`src/rtl/demux_pkg.sv`:
```
// Shared constants, slot state encoding and helpers for the buffered 1-to-N demux.
package demux_pkg;

  localparam int unsigned DROP_W       = 8;
  localparam int unsigned MAX_CHANNELS = 16;

  typedef enum logic {
    SLOT_EMPTY = 1'b0,
    SLOT_FULL  = 1'b1
  } slot_state_e;

  // Saturating increment used by the drop counter.
  function automatic logic [DROP_W-1:0] sat_inc(input logic [DROP_W-1:0] v);
    return (v == '1) ? v : v + DROP_W'(1);
  endfunction

endpackage

```
`src/rtl/demux_slot.sv`:
```
// One-entry output register with valid/ready handshake; a draining slot reports free.
module demux_slot
  import demux_pkg::*;
#(
  parameter int unsigned WIDTH = 8
) (
  input  logic             clk,
  input  logic             rst,
  input  logic             load,
  input  logic [WIDTH-1:0] d,
  input  logic             ready,
  output logic             valid,
  output logic [WIDTH-1:0] q,
  output logic             free
);

  slot_state_e state;
  slot_state_e state_nxt;

  always_ff @(posedge clk) begin
    if (rst) begin
      state <= SLOT_EMPTY;
    end else begin
      state <= state_nxt;
    end
  end

  always_comb begin
    state_nxt = state;
    case (state)
      SLOT_EMPTY: begin
        if (load) begin
          state_nxt = SLOT_FULL;
        end
      end
      SLOT_FULL: begin
        // A same-cycle load while draining keeps the slot full with new data.
        if (ready && !load) begin
          state_nxt = SLOT_EMPTY;
        end
      end
      default: state_nxt = SLOT_EMPTY;
    endcase
  end

  always_comb begin
    valid = 1'b0;
    free  = 1'b1;
    if (state == SLOT_FULL) begin
      valid = 1'b1;
      free  = ready;
    end
  end

  always_ff @(posedge clk) begin
    if (rst) begin
      q <= '0;
    end else if (load) begin
      q <= d;
    end
  end

endmodule

```
`src/rtl/demux1xn_buf.sv`:
```
// Buffered 1-to-N demux: select decode, in_ready mux, drop counter and per-channel slots.
// Optional broadcast input enabled by defining DEMUX1XN_BCAST_EN.
module demux1xn_buf
  import demux_pkg::*;
#(
  parameter int unsigned WIDTH    = 8,
  parameter int unsigned CHANNELS = 4,
  parameter int unsigned SEL_W    = $clog2(CHANNELS)
) (
  input  logic                      clk,
  input  logic                      rst,
  input  logic                      in_valid,
  output logic                      in_ready,
`ifdef DEMUX1XN_BCAST_EN
  input  logic                      in_bcast,
`endif
  input  logic [SEL_W-1:0]          in_sel,
  input  logic [WIDTH-1:0]          in_data,
  output logic [CHANNELS-1:0]       out_valid,
  input  logic [CHANNELS-1:0]       out_ready,
  output logic [CHANNELS*WIDTH-1:0] out_data,
  output logic [DROP_W-1:0]         drop_cnt
);

  if (CHANNELS < 2 || CHANNELS > MAX_CHANNELS || WIDTH < 1) begin : g_bad_cfg
    $error("demux1xn_buf: unsupported WIDTH/CHANNELS configuration");
  end

  logic [CHANNELS-1:0] free;
  logic [CHANNELS-1:0] load;
  logic [CHANNELS-1:0] sel_onehot;
  logic                sel_hit;
  logic                sel_free;
  logic                bcast;
  logic                xfer;

`ifdef DEMUX1XN_BCAST_EN
  assign bcast = in_bcast;
`else
  assign bcast = 1'b0;
`endif

  // Decode the select; an out-of-range index hits no channel.
  always_comb begin
    sel_onehot = '0;
    for (int unsigned k = 0; k < CHANNELS; k++) begin
      if (in_sel == SEL_W'(k)) begin
        sel_onehot[k] = 1'b1;
      end
    end
    sel_hit  = |sel_onehot;
    sel_free = |(sel_onehot & free);
  end

  always_comb begin
    in_ready = 1'b1;
    if (bcast) begin
      in_ready = &free;
    end else if (sel_hit) begin
      in_ready = sel_free;
    end
  end

  // A handshake during reset is discarded.
  always_comb begin
    xfer = in_valid && in_ready && !rst;
    load = '0;
    if (xfer) begin
      load = bcast ? {CHANNELS{1'b1}} : sel_onehot;
    end
  end

  always_ff @(posedge clk) begin
    if (rst) begin
      drop_cnt <= '0;
    end else if (xfer && !bcast && !sel_hit) begin
      drop_cnt <= sat_inc(drop_cnt);
    end
  end

  for (genvar k = 0; k < CHANNELS; k++) begin : g_slot
    demux_slot #(
      .WIDTH(WIDTH)
    ) u_slot (
      .clk  (clk),
      .rst  (rst),
      .load (load[k]),
      .d    (in_data),
      .ready(out_ready[k]),
      .valid(out_valid[k]),
      .q    (out_data[k*WIDTH +: WIDTH]),
      .free (free[k])
    );
  end

endmodule

```
`config.mk`:
```
export PLATFORM = ihp-sg13g2
export DESIGN_NAME = demux1xn_buf
export DESIGN_NICKNAME = d
export VERILOG_FILES = /design/src/rtl/demux_pkg.sv /design/src/rtl/demux_slot.sv /design/src/rtl/demux1xn_buf.sv
export SDC_FILE = /design/constraint.sdc
export NUM_CORES = 1
export LEC_CHECK = 0
export BUFFER_PORTS_ARGS = -buffer_cell sg13g2_buf_4
export CAP_MARGIN = 0
export CORE_ASPECT_RATIO = 1.1
export CORE_UTILIZATION = 45
export DETAILED_ROUTE_END_ITERATION = 7
export MAX_ROUTING_LAYER = Metal4
export PLACE_DENSITY_LB_ADDON = 0.1
export SKIP_CTS_REPAIR_TIMING = 1
export SLEW_MARGIN = 20
export SYNTH_ARGS = -nofsm -noshare
export SYNTH_HDL_FRONTEND = slang
export SYNTH_SLANG_ARGS = --single-unit
```
`constraint.sdc`:
```
create_clock -name clk -period 0.8 [get_ports clk]
set_input_delay 0.04 -clock clk [delete_from_list [all_inputs] [get_ports clk]]
set_output_delay 0.04 -clock clk [all_outputs]
set_load 0.01 [all_outputs]
```
# Word-level counts from Yosys, hierarchy flattened
# Index checks and enable logic that the tools add are counted.
[classes] addsub=1 mul=0 n_div=0 magnitude_cmp=0 n_eq_ne=4 n_shift=0 muxes=26 n_bitwise=6 n_reduce_logical=17
[ops] cell="two-way mux 1 bit" n=21
[ops] cell="adder 8 x 1 -> 8 bit, second input constant" n=1
[ops] cell="equality test 8 bit, second input constant" n=1
[ops] cell="one-hot mux 1 bit (2 select lines)" n=4
[ops] cell="OR reduction 4 bit" n=2
[ops] cell="logical AND 1 bit" n=7
[ops] cell="zero test 1 bit" n=6
[ops] cell="inverter 1 bit" n=5
[ops] cell="bitwise AND 4 bit" n=1
[ops] cell="equality test 2 bit, second input constant" n=2
[ops] cell="two-way mux 4 bit" n=1
[ops] cell="equality test 2 x 1 -> 1 bit, second input constant" n=1
[ops] cell="zero test 2 bit" n=1
[ops] cell="AND reduction 2 bit" n=1
[word_totals] reg_bits=44 latch_bits=0 mem_bits_rw=0 mem_bits_ro=0 input_bits=17 output_inout_bits=45 word_cells=63 n_memories=0

# Logic depth before layout (Yosys ltp)
# Gate-level depths: netlist of run 1.
[depth] depth_word=12 depth_mapped=4 mapped_depth_nobuf=3

# Cells and area by module
# Synthesis of run 1 repeated with hierarchy kept, for this count alone.
[unflattened] cells_unflattened=171 hier_area_um2=3024.6
[by_module_without_submodules] mod="demux_slot" instances=4 cells_per_inst=38 area_per_inst_um2=704.0 seq_area_each_um2=440.9
[by_module_without_submodules] mod="demux1xn_buf" instances=1 cells_per_inst=19 area_per_inst_um2=208.7 seq_area_each_um2=0.0

# Least setup slack after synthesis of run 1
# Ideal clock, no wire load.
[synth_timing] kind="reg2reg" from="reg g_slot[3].u_slot.state" to="reg g_slot[3].u_slot.q[6]" setup_time_ns=0.122 t_arrival_ns=0.622 slack_ns=0.057 stages_incl_launch_ff=5 n_path_buf=1 path_cell_list="dfrbpq_1 nand2b_1 and4_1 buf_8 mux2_1"
[synth_via] elab_chain_len=7
[synth_lines] item="start, declared" line="demux_slot.sv:17" text="slot_state_e state;"
[synth_lines] item="start signal, assigned" line="demux_slot.sv:24" text="state <= state_nxt;"
[synth_lines] item="two-way mux 1 bit" line="demux_slot.sv:49" text="if (state == SLOT_FULL) begin"
[synth_lines] item="bitwise AND 4 bit" line="demux1xn_buf.sv:52" text="sel_free = |(sel_onehot & free);"
[synth_lines] item="OR reduction 4 bit" line="demux1xn_buf.sv:52"
[synth_lines] item="two-way mux 1 bit" line="demux1xn_buf.sv:59" text="end else if (sel_hit) begin"
[synth_lines] item="logical AND 1 bit (2 in series)" line="demux1xn_buf.sv:66" text="xfer = in_valid && in_ready && !rst;"
[synth_lines] item="two-way mux 4 bit" line="demux1xn_buf.sv:68" text="if (xfer) begin"
[synth_lines] item="end signal, assigned" line="demux_slot.sv:57" text="q <= '0;"
[synth_lines] item="end signal, assigned" line="demux_slot.sv:59" text="q <= d;"
[synth_lines] item="end, declared" line="demux_slot.sv:13" text="output logic [WIDTH-1:0] q,"
# No other way between the ends.
# A chain may end at the register's enable or synchronous reset.

# Worst setup path in the final report of run 1
[layout_timing] from="reg g_slot[2].u_slot.state" to="out in_ready"
[layout_via] elab_chain_len=4
[layout_lines] item="start, declared" line="demux_slot.sv:17"
[layout_lines] item="start signal, assigned" line="demux_slot.sv:24"
[layout_lines] item="two-way mux 1 bit" line="demux_slot.sv:49"
[layout_lines] item="bitwise AND 4 bit" line="demux1xn_buf.sv:52"
[layout_lines] item="OR reduction 4 bit" line="demux1xn_buf.sv:52"
[layout_lines] item="two-way mux 1 bit" line="demux1xn_buf.sv:59"
[layout_lines] item="end, declared" line="demux1xn_buf.sv:13" text="output logic in_ready,"
# No other way between the ends.

==> flow_summary.toml, run 1 <==
[run_status]
outcome = "finished, violations left"
failed_checks = "setup timing"

[setup_path]
r2r_cells = 5
r2r_slack_ns = -0.05
startpoint = "g_slot[2].u_slot.state$_SDFF_PP0_"
cp_data_required_time_ns = 0.76
worstPathArrival_ns = 0.84
endpoint_kind = "output port"
r2r_end = "g_slot[1].u_slot.q[4]$_SDFFE_PP0P_"
crit_fanout = 2
timing_worst_setup_path_type = "register to output port"
worstReg2RegStart = "g_slot[1].u_slot.state$_SDFF_PP0_"
worst_setup_path_start_kind = "register"

[worst_hold_path]
worst_hold_startpoint = "in_data[6]"
min_path_cells = 2
hold_class = "input pin to register"
holdPathEnd = "g_slot[3].u_slot.q[6]$_SDFFE_PP0P_"

[sta]
timing.final.crit_period_ns = 0.884
slew_of_the_pin_with_the_lowest_slew_margin_ns = 0.168
timing.slew.headroom_pct = 93.3
unrepaired_setup_endpoints_after_global_routing = "true"
max_freq_mhz = 1130
finalWorstSetupSlack_ns = -0.0842
layout_worst_path_cycle_share_pct = 111
clock_skew_ns = 0.00380
setup_failing_eps_final = 25
fanout_violations = 0
finalHoldViolCount = 0
report.final.slew_viol_count = 0

[clocking]
clk_latency_worst_skew_pair_ns = 0.22
clkSlewWorstSetupHoldPaths_ns = 0.04
clk_root_buffer_cell = "sg13g2_buf_4"
cts_tree = "built"
cts_sinks = 36
cts.htree.levels = 3
cts_inserted_buffers = 9
cts-root-to-sink-buffers = 2

[cells_and_area]
area.growth.synth_to_final_pct = 44.9
diodes = 0
final_net_count = 270
finalCoreUtilization_pct = 68.1
drive_above_1_share_pct = 31.0

[yosys]
ys_top_cells_by_count = "36 x sg13g2_dfrbpq_1, 33 x sg13g2_nor2b_1, 32 x sg13g2_mux2_1"
netlist_instances = 140
synth_area_leader_cell = "sg13g2_dfrbpq_1"
portion_of_the_post_synthesis_area_used_by_sequential_elements_pct = 58.1
synth.cell_area_sq_um = 3040
ys_seq_elements = 36
synth_top_area_share_pct = 58.1
synth_flop_cell = "sg13g2_dfrbpq_1"
synth_cell_types = 18
synth.avg_cell_area_sq_um = 21.7
netlist_top_cells_area = "sg13g2_dfrbpq_1 58%, sg13g2_mux2_1 19%, sg13g2_nor2b_1 9.9%, sg13g2_buf_1 3.6%, sg13g2_buf_4 1.4%"
library_cell_with_the_highest_instance_count_after_synthesis = "sg13g2_dfrbpq_1"
yosysWarnings = 1

[placed_design]
port_buffers = 53
placer_s_final_routability_congestion_estimate = 0.614
dp.final_hpwl_um = 4780
pre_cts_slack_ns = -0.0586

[drt]
top_layer_used = "Metal4"
metal4_wirelength_um = 116
routedWlPerCell_um = 23.4
first_iter_violations = 34
drtPass1Iterations = 6
postRouteWirelength_um = 5960
wl_metal2_um = 3250
vias = 1207
via_per_inst = 4.73
metal3RoutedLength_um = 2590
route.detailed.drc = 0
drtAntennaViolNets = 0

[flow_run]
maxCapViolCount = 0

[die]
initial_utilization_pct = 47.0
chipHeight_um = 121
tapcell.inserted = 0
floorplan.rows = 22
floorplan.die_area_sq_um = 13700
placeableCoreArea_sq_um = 6470
boundaryPins = 62
chipWidth_um = 113

[pwr]
p_leak_nw = 164
max-vdd-ir-drop_uv = 6190
cell_pwr_density_nw_per_um2 = 841

[global_routing]
overflow = 0
grt_max_degree = 9
grt_pass1_wl_um = 9120
first_global_vias = 1333
antenna_found_initial = 0
grt.total_usage_pct = 8.99
## routing by layer
metal / vias to the layer above / global-route usage (%)
Metal3: 14 / 9.58
Metal4: 0 / 0.248
Metal1: 668 / -
Metal5: - / -
Metal2: 525 / 16.9
## stage by stage
step / hold WS (ns) / power (mW) / TNS [ns] / cells / area, sq um
after floorplan: 0.169 / 2.71 / 0 / 182 / 3340
after global placement: 0.246 / 2.85 / -0.0179 / 230 / 4090
after detailed placement: 0.249 / 2.86 / -0.514 / 230 / 4090
after CTS: 0.00548 / 3.71 / -0.771 / 243 / 4240
after global routing: 0.00620 / 3.85 / -2.62 / 255 / 4400
final: 0.0196 / 3.70 / -0.997 / 255 / 4400
## where the power goes
part           internal (mW)  total [mW]  switching [mW]
Combinational          0.192       0.322           0.130
Sequential              2.51        2.53          0.0200
Clock                  0.427       0.852           0.425
Total                   3.13        3.70           0.575
## registers in the layout (all words and copies together), names as in the netlist
register             cells
g_slot.u_slot.q         32
g_slot.u_slot.state      4
## critical path, cell delays in order (launching register included)
cell and delay [ns]:
sg13g2_dfrbpq_2 0.19, sg13g2_nand2b_1 0.06, sg13g2_buf_2 0.09, sg13g2_mux4_1 0.19, sg13g2_buf_4 0.08
## layout make-up
cell class / instances / area [sq um]
clock inverter: 4 / 21.8
sequential: 36 / 1770
clock buffer: 9 / 131
inverter: 2 / 10.9
multi-input combinational: 80 / 1080
tie: 44 / 319
timing repair buffer: 80 / 1070
fill: 300 / 2060
## kinds of logic (layout without fill, tap and decap cells)
family | after synthesis | count (layout) | share of synthesized area [%]
simple gates | 43 | 43 | 13.4
flops | 36 | 36 | 58.1
other cells | 2 | 44 | 0.478
compound gates | 4 | 4 | 1.19
buf+inv | 22 | 95 | 6.45
mux | 33 | 33 | 20.4
## how the worst max path moves through the flow
stage | end | slack (ns)
after floorplan | g_slot[3].u_slot.q[6]$_SDFFE_PP0P_ | 0.06
after global placement | g_slot[0].u_slot.q[0]$_SDFFE_PP0P_ | -0.008
after detailed placement | g_slot[0].u_slot.q[0]$_SDFFE_PP0P_ | -0.06
after CTS | in_ready | -0.11
after global routing | in_ready | -0.14
final | in_ready | -0.08
## cells in the final DEF (no fill, tap or decap), types with 2 or more instances in the layout
cell type | Yosys | final
sg13g2_a21oi_2 | 0 | 2
sg13g2_dfrbpq_1 | 36 | 32
sg13g2_buf_4 | 3 | 67
sg13g2_inv_1 | 2 | 6
sg13g2_nand4_1 | 3 | 3
sg13g2_nand2b_1 | 4 | 3
sg13g2_dfrbpq_2 | 0 | 4
sg13g2_buf_2 | 1 | 3
sg13g2_buf_1 | 15 | 13
sg13g2_tiehi | 1 | 36
sg13g2_mux2_1 | 32 | 32
sg13g2_dlygate4sd3_1 | 0 | 5
sg13g2_nor2b_1 | 33 | 33
sg13g2_tielo | 1 | 8
Note: power is estimated with default switching activity, not from simulation.
==> run 2: changes to the inputs <==
--- a/config.mk
+++ b/config.mk
@@ -16,4 +16,5 @@
 export SLEW_MARGIN = 20
 export SYNTH_ARGS = -nofsm -noshare
 export SYNTH_HDL_FRONTEND = slang
+export SYNTH_HIERARCHICAL = 1
 export SYNTH_SLANG_ARGS = --single-unit
==> flow_summary.toml, run 2 <==
[run_status]
outcome = "finished, violations left"
failed_checks = "setup timing"

[yosys]
synth_top_area_share_pct = 58.3
netlist_top_cells_area = "sg13g2_dfrbpq_1 58%, sg13g2_nand2b_1 11%, sg13g2_a21oi_1 9.6%, sg13g2_nand2_1 8.2%, sg13g2_buf_8 3.1%"
netlist_instances = 171
synth_cell_types = 16
combinational_family_with_the_most_area_after_synthesis = "simple AND/OR/NAND/NOR gates"
yosysWarnings = 7
portion_of_the_post_synthesis_area_used_by_sequential_elements_pct = 58.3
post_synth_xor_area_fraction_pct = 0
synth_flop_cell = "sg13g2_dfrbpq_1"
ys_top_cells_by_count = "36 x sg13g2_dfrbpq_1, 36 x sg13g2_nand2b_1, 34 x sg13g2_nand2_1"
ys_seq_elements = 36
synth.avg_cell_area_sq_um = 17.7
synth_simple_gate_area_share_pct = 21.8
muxShareOfSynthArea_pct = 1.26
synth_area_leader_cell = "sg13g2_dfrbpq_1"
synth.cell_area_sq_um = 3020
synth-compound-area-share_pct = 11.5

[sta]
timing.final.crit_period_ns = 0.918
report.final.slew_viol_count = 0
clock_skew_ns = 0.00469
unrepaired_setup_endpoints_after_global_routing = "true"
max_freq_mhz = 1090
setup_failing_eps_final = 33
finalWorstSetupSlack_ns = -0.118
fanout_violations = 0
timing.slew.headroom_pct = 91.5
slew_of_the_pin_with_the_lowest_slew_margin_ns = 0.214
layout_worst_path_cycle_share_pct = 115
finalHoldViolCount = 0

[worst_hold_path]
hold_class = "input pin to register"
min_path_cells = 3

[cells_and_area]
area.growth.synth_to_final_pct = 61.0
largest_register_ff_count = 32
final_net_count = 322
most_common_cell_after_layout_fill_and_taps_aside = "sg13g2_buf_4"
final-seq-area_sq_um = 1770
largest-register = "g_slot.u_slot/q"
finalCoreUtilization_pct = 75.3
reg.largest.list = "g_slot.u_slot/q: 32 flops, g_slot.u_slot/state: 4 flops"
total_area_of_multi_input_combinational_cells_sq_um = 1190
commonest_cells_after_routing_fill_and_taps_aside = "63 x sg13g2_buf_4, 36 x sg13g2_tiehi, 35 x sg13g2_nand2b_1"
final.fill_count = 282
diodes = 0
drive_above_1_share_pct = 42.9

[drt]
drtPass1Iterations = 4
wl_metal2_um = 3740
route.detailed.drc = 0
via_per_inst = 4.70
routedWlPerCell_um = 21.1
postRouteWirelength_um = 6550
drtAntennaViolNets = 0
first_iter_violations = 40
metal4_wirelength_um = 36
metal3RoutedLength_um = 2770
vias = 1456

[clocking]
cts-root-to-sink-buffers = 2
cts_sinks = 36
cts_tree = "built"
cts.htree.levels = 3
clk_latency_worst_skew_pair_ns = 0.22
clkSlewWorstSetupHoldPaths_ns = 0.04
clk_root_buffer_cell = "sg13g2_buf_4"
cts_inserted_buffers = 9

[setup_path]
cp_data_required_time_ns = 0.76
worstReg2RegStart = "g_slot[3].u_slot/state$_SDFF_PP0_"
endpoint_kind = "output port"
critical_path.endpoint = "in_ready"
r2r_end = "g_slot[3].u_slot/q[6]$_SDFFE_PP0P_"
timing_worst_setup_path_type = "register to output port"
r2r_slack_ns = -0.12
r2r_cells = 8
worstPathArrival_ns = 0.88
crit_fanout = 2
startpoint = "g_slot[3].u_slot/state$_SDFF_PP0_"
worst_setup_path_start_kind = "register"

[die]
chipWidth_um = 113
initial_utilization_pct = 46.8
floorplan.rows = 22
placeableCoreArea_sq_um = 6470
chipHeight_um = 121
boundaryPins = 62
floorplan.die_area_sq_um = 13700
tapcell.inserted = 0

[pwr]
max-vdd-ir-drop_uv = 5060
p_leak_nw = 142
p_total_mw = 3.72
cell_pwr_density_nw_per_um2 = 763

[global_routing]
overflow = 0
grt_pass1_wl_um = 9550
grt_max_degree = 9
grt.total_usage_pct = 9.17
first_global_vias = 1452
antenna_found_initial = 0

[flow_run]
maxCapViolCount = 0

[placed_design]
placer_s_final_routability_congestion_estimate = 0.626
dp.final_hpwl_um = 5040
port_buffers = 53
-- run 2: cell count changes after synthesis, sizes merged, moves of 2 or more --
cell	before	now
inv	2	5
nand2	0	34
buf	20	12
nor2b	34	0
nand4	3	0
nand2b	4	37
mux2	32	0
nor3	0	2
a21oi	3	36
tiehi	1	4
-- run 2: cells by family (layout without fill, tap and decap cells) --
kind of cell / count (synthesis) / in the layout
multiplexers: 1 / 1
AND/OR/NAND/NOR: 76 / 76
flip-flops: 36 / 36
other: 5 / 44
AO/OA/AOI/OAI: 36 / 36
buffers and inverters: 17 / 117
-- run 2: report_power, final --
group / internal [mW] / switching (mW)
Combinational: 0.176 / 0.150
Sequential: 2.48 / 0.0130
Clock: 0.469 / 0.431
Total: 3.12 / 0.595
-- run 2: area by class of cell --
type | count | area share [%]
clock buffer | 12 | 3.13
multi-input combinational | 113 | 24.5
clock inverter | 4 | 0.447
sequential | 36 | 36.3
inverter | 5 | 0.820
tie | 44 | 6.56
timing repair buffer | 96 | 28.2
-- run 2: per-layer routing --
| layer | track usage [%] | up-vias | share of wire, % |
|---|---|---|---|
| Metal1 | - | 805 | - |
| Metal2 | 16.4 | 645 | 57 |
| Metal3 | 10.6 | 6 | 42 |
| Metal4 | 0 | 0 | 0.55 |
| Metal5 | - | - | 0 |
-- run 2: how the worst min path moves through the flow --
stage,slack [ns],end,from
final,0.08,g_slot[1].u_slot/q[5]$_SDFFE_PP0P_,rst
after global routing,0.08,g_slot[2].u_slot/q[5]$_SDFFE_PP0P_,rst
after CTS,-0.005,g_slot[1].u_slot/q[6]$_SDFFE_PP0P_,in_data[6]
after detailed placement,0.23,g_slot[2].u_slot/q[4]$_SDFFE_PP0P_,in_data[4]
after global placement,0.23,g_slot[2].u_slot/q[0]$_SDFFE_PP0P_,in_data[0]
after floorplan,0.09,g_slot[0].u_slot/q[1]$_SDFFE_PP0P_,rst
-- run 2: critical path, cell delays in order, from the launching register on --
cell	delay [ns]
sg13g2_dfrbpq_1	0.18
sg13g2_nand2b_1	0.08
sg13g2_buf_2	0.10
sg13g2_mux4_1	0.21
sg13g2_buf_4	0.09
-- run 2: stage by stage --
stage,cells,area (sq um),hold WS [ns],setup slack [ns],TNS (ns)
2_1_floorplan,210,3370,0.0899,-0.106,-1.90
3_3_place_gp,279,4250,0.232,-0.0390,-0.701
3_5_place_dp,279,4250,0.232,-0.0817,-1.52
4_1_cts,295,4420,-0.00513,-0.133,-2.13
5_1_grt,310,4870,0.0838,-0.198,-4.82
6_report,310,4870,0.0840,-0.118,-2.37
==> run 3: changes to the inputs <==
--- a/config.mk
+++ b/config.mk
@@ -11,7 +11,7 @@
 export CORE_UTILIZATION = 45
 export DETAILED_ROUTE_END_ITERATION = 7
 export MAX_ROUTING_LAYER = Metal4
-export PLACE_DENSITY_LB_ADDON = 0.1
+export PLACE_DENSITY = 0.77
 export SKIP_CTS_REPAIR_TIMING = 1
 export SLEW_MARGIN = 20
 export SYNTH_ARGS = -nofsm -noshare
==> flow_summary.toml, run 3 (same netlist as run 2, synthesis figures left out) <==
[cells_and_area]
final_net_count = 320
reg.largest.list = "g_slot.u_slot/q: 32 flops, g_slot.u_slot/state: 4 flops"
most_common_cell_after_layout_fill_and_taps_aside = "sg13g2_buf_4"
post-route-cell-area_sq_um = 4700
commonest_cells_after_routing_fill_and_taps_aside = "64 x sg13g2_buf_4, 36 x sg13g2_nand2b_1, 36 x sg13g2_tiehi"
diodes = 0
finalCoreUtilization_pct = 72.6
largest_register_ff_count = 32
area.growth.synth_to_final_pct = 55.3
drive_above_1_share_pct = 38.6
largest-register = "g_slot.u_slot/q"

[pwr]
fraction_of_power_consumed_by_the_clock_network_pct = 24.5
cell_pwr_density_nw_per_um2 = 787
combinationalPowerShare_pct = 8.2
p_total_mw = 3.70
cell_internal_pwr_mw = 3.11
switchingPower_mw = 0.593
seq_power_share_pct = 67.3
p_leak_nw = 145
max-vdd-ir-drop_uv = 13000
power.switching_fraction_pct = 16.0

[worst_hold_path]
min_path_cells = 3
worst_hold_startpoint = "rst"
holdPathEnd = "g_slot[0].u_slot/state$_SDFF_PP0_"
hold_class = "input pin to register"

[flow_run]
maxCapViolCount = 0

[sta]
unrepaired_setup_endpoints_after_global_routing = "true"
report.final.slew_viol_count = 0
fanout_violations = 0
timing.final.crit_period_ns = 0.933
finalHoldViolCount = 0
timing.slew.headroom_pct = 91.4
slew_of_the_pin_with_the_lowest_slew_margin_ns = 0.217
max_freq_mhz = 1070
setup_failing_eps_final = 35
finalWorstSetupSlack_ns = -0.133
clock_skew_ns = 0.00340
layout_worst_path_cycle_share_pct = 117

[die]
boundaryPins = 62
chipHeight_um = 121
tapcell.inserted = 0
initial_utilization_pct = 46.8
floorplan.die_area_sq_um = 13700
chipWidth_um = 113
floorplan.rows = 22
placeableCoreArea_sq_um = 6470

[placed_design]
place_area_sq_um = 4220
placer_s_final_routability_congestion_estimate = 0.618
dp.final_hpwl_um = 4960
port_buffers = 53

[run_status]
failed_checks = "setup timing"
outcome = "finished, violations left"

[setup_path]
timing.critical_path.slowest_cell_delay_ns = 0.19
r2r_cells = 7
crit_fanout = 3
worstReg2RegStart = "g_slot[2].u_slot/state$_SDFF_PP0_"
endpoint_kind = "register"
critical_path.most_common_cell = "sg13g2_nand2b_1"
worstPathArrival_ns = 1.03
crit_path_top_delay_cell = "sg13g2_dfrbpq_2"
worstPathCellList = "nand2b_1 -> nand2_1 -> nor3_2 -> buf_2 -> buf_1 -> nand2b_1 -> a21oi_1"
r2r_end = "g_slot[2].u_slot/q[6]$_SDFFE_PP0P_"
worst_setup_path_start_kind = "register"
timing_worst_setup_path_type = "register to register"
r2r_slack_ns = -0.13
cp_data_required_time_ns = 0.90

[drt]
drtAntennaViolNets = 0
postRouteWirelength_um = 6410
metal4_wirelength_um = 114
first_iter_violations = 61
drtPass1Iterations = 4
metal3RoutedLength_um = 2790
routedWlPerCell_um = 20.8
route.detailed.drc = 0
vias = 1442
via_per_inst = 4.68
wl_metal2_um = 3510

[clocking]
cts.htree.levels = 3
cts-root-to-sink-buffers = 2
clkSlewWorstSetupHoldPaths_ns = 0.04
cts_inserted_buffers = 9
clk_latency_worst_skew_pair_ns = 0.22
clk_root_buffer_cell = "sg13g2_buf_4"
cts_tree = "built"
cts_sinks = 36

[global_routing]
grt.total_usage_pct = 9.29
antenna_found_initial = 0
first_global_vias = 1497
overflow = 0
grt_max_degree = 9
grt_pass1_wl_um = 9590
## run 3: worst max-delay path by stage
stage          depth (start not counted)  slack (ns)                            endpoint                         startpoint
6_report                               7       -0.13  g_slot[2].u_slot/q[6]$_SDFFE_PP0P_  g_slot[2].u_slot/state$_SDFF_PP0_
4_1_cts                                6       -0.14  g_slot[3].u_slot/q[6]$_SDFFE_PP0P_  g_slot[3].u_slot/state$_SDFF_PP0_
5_1_grt                                7       -0.20  g_slot[2].u_slot/q[6]$_SDFFE_PP0P_  g_slot[2].u_slot/state$_SDFF_PP0_
3_5_place_dp                           6       -0.12  g_slot[3].u_slot/q[6]$_SDFFE_PP0P_  g_slot[3].u_slot/state$_SDFF_PP0_
3_3_place_gp                           6       -0.09  g_slot[3].u_slot/q[6]$_SDFFE_PP0P_  g_slot[3].u_slot/state$_SDFF_PP0_
2_1_floorplan                          6       -0.11  g_slot[0].u_slot/q[1]$_SDFFE_PP0P_  g_slot[0].u_slot/state$_SDFF_PP0_
## run 3: layout make-up
cell class / count / area [sq um]
Clock buffer: 12 / 152
Inverter: 5 / 36.3
Clock inverter: 4 / 21.8
Fill cell: 308 / 1770
Multi-Input combinational cell: 113 / 1160
Timing Repair Buffer: 94 / 1230
Sequential cell: 36 / 1770
Tie cell: 44 / 319
## run 3: stage by stage
step	hold slack [ns]	setup TNS, ns	cells	worst slack [ns]
final	0.117	-2.63	308	-0.133
after global placement	0.232	-1.47	279	-0.0948
after CTS	-0.00991	-2.89	295	-0.136
after floorplan	0.0899	-1.90	210	-0.106
after global routing	0.121	-5.12	308	-0.196
after detailed placement	0.233	-2.28	279	-0.124
## run 3: power groups by stage
stage               logic (mW)  clock network (mW)  registers, mW
floorplan                0.108                   0           2.52
global placement         0.253                   0           2.52
detailed placement       0.254                   0           2.52
CTS                      0.255               0.929           2.49
global route             0.331                1.01           2.49
finish                   0.303               0.905           2.49
## run 3: critical path: cells and delay by family, from the launching register on
| kind | cells | cell delay, ns |
|---|---|---|
| and+or+nand+nor | 4 | 0.35 |
| buffers and inverters | 2 | 0.22 |
| AOI/OAI and AO/OA | 1 | 0.06 |
| DFF | 1 | 0.19 |
## run 3: routing by layer
metal | vias to the layer above | global-route usage [%] | part of all wire [%]
Metal1 | 806 | - | -
Metal2 | 622 | 16.9 | 55
Metal3 | 14 | 10.5 | 43
Metal4 | 0 | 0 | 1.8
Metal5 | - | - | 0
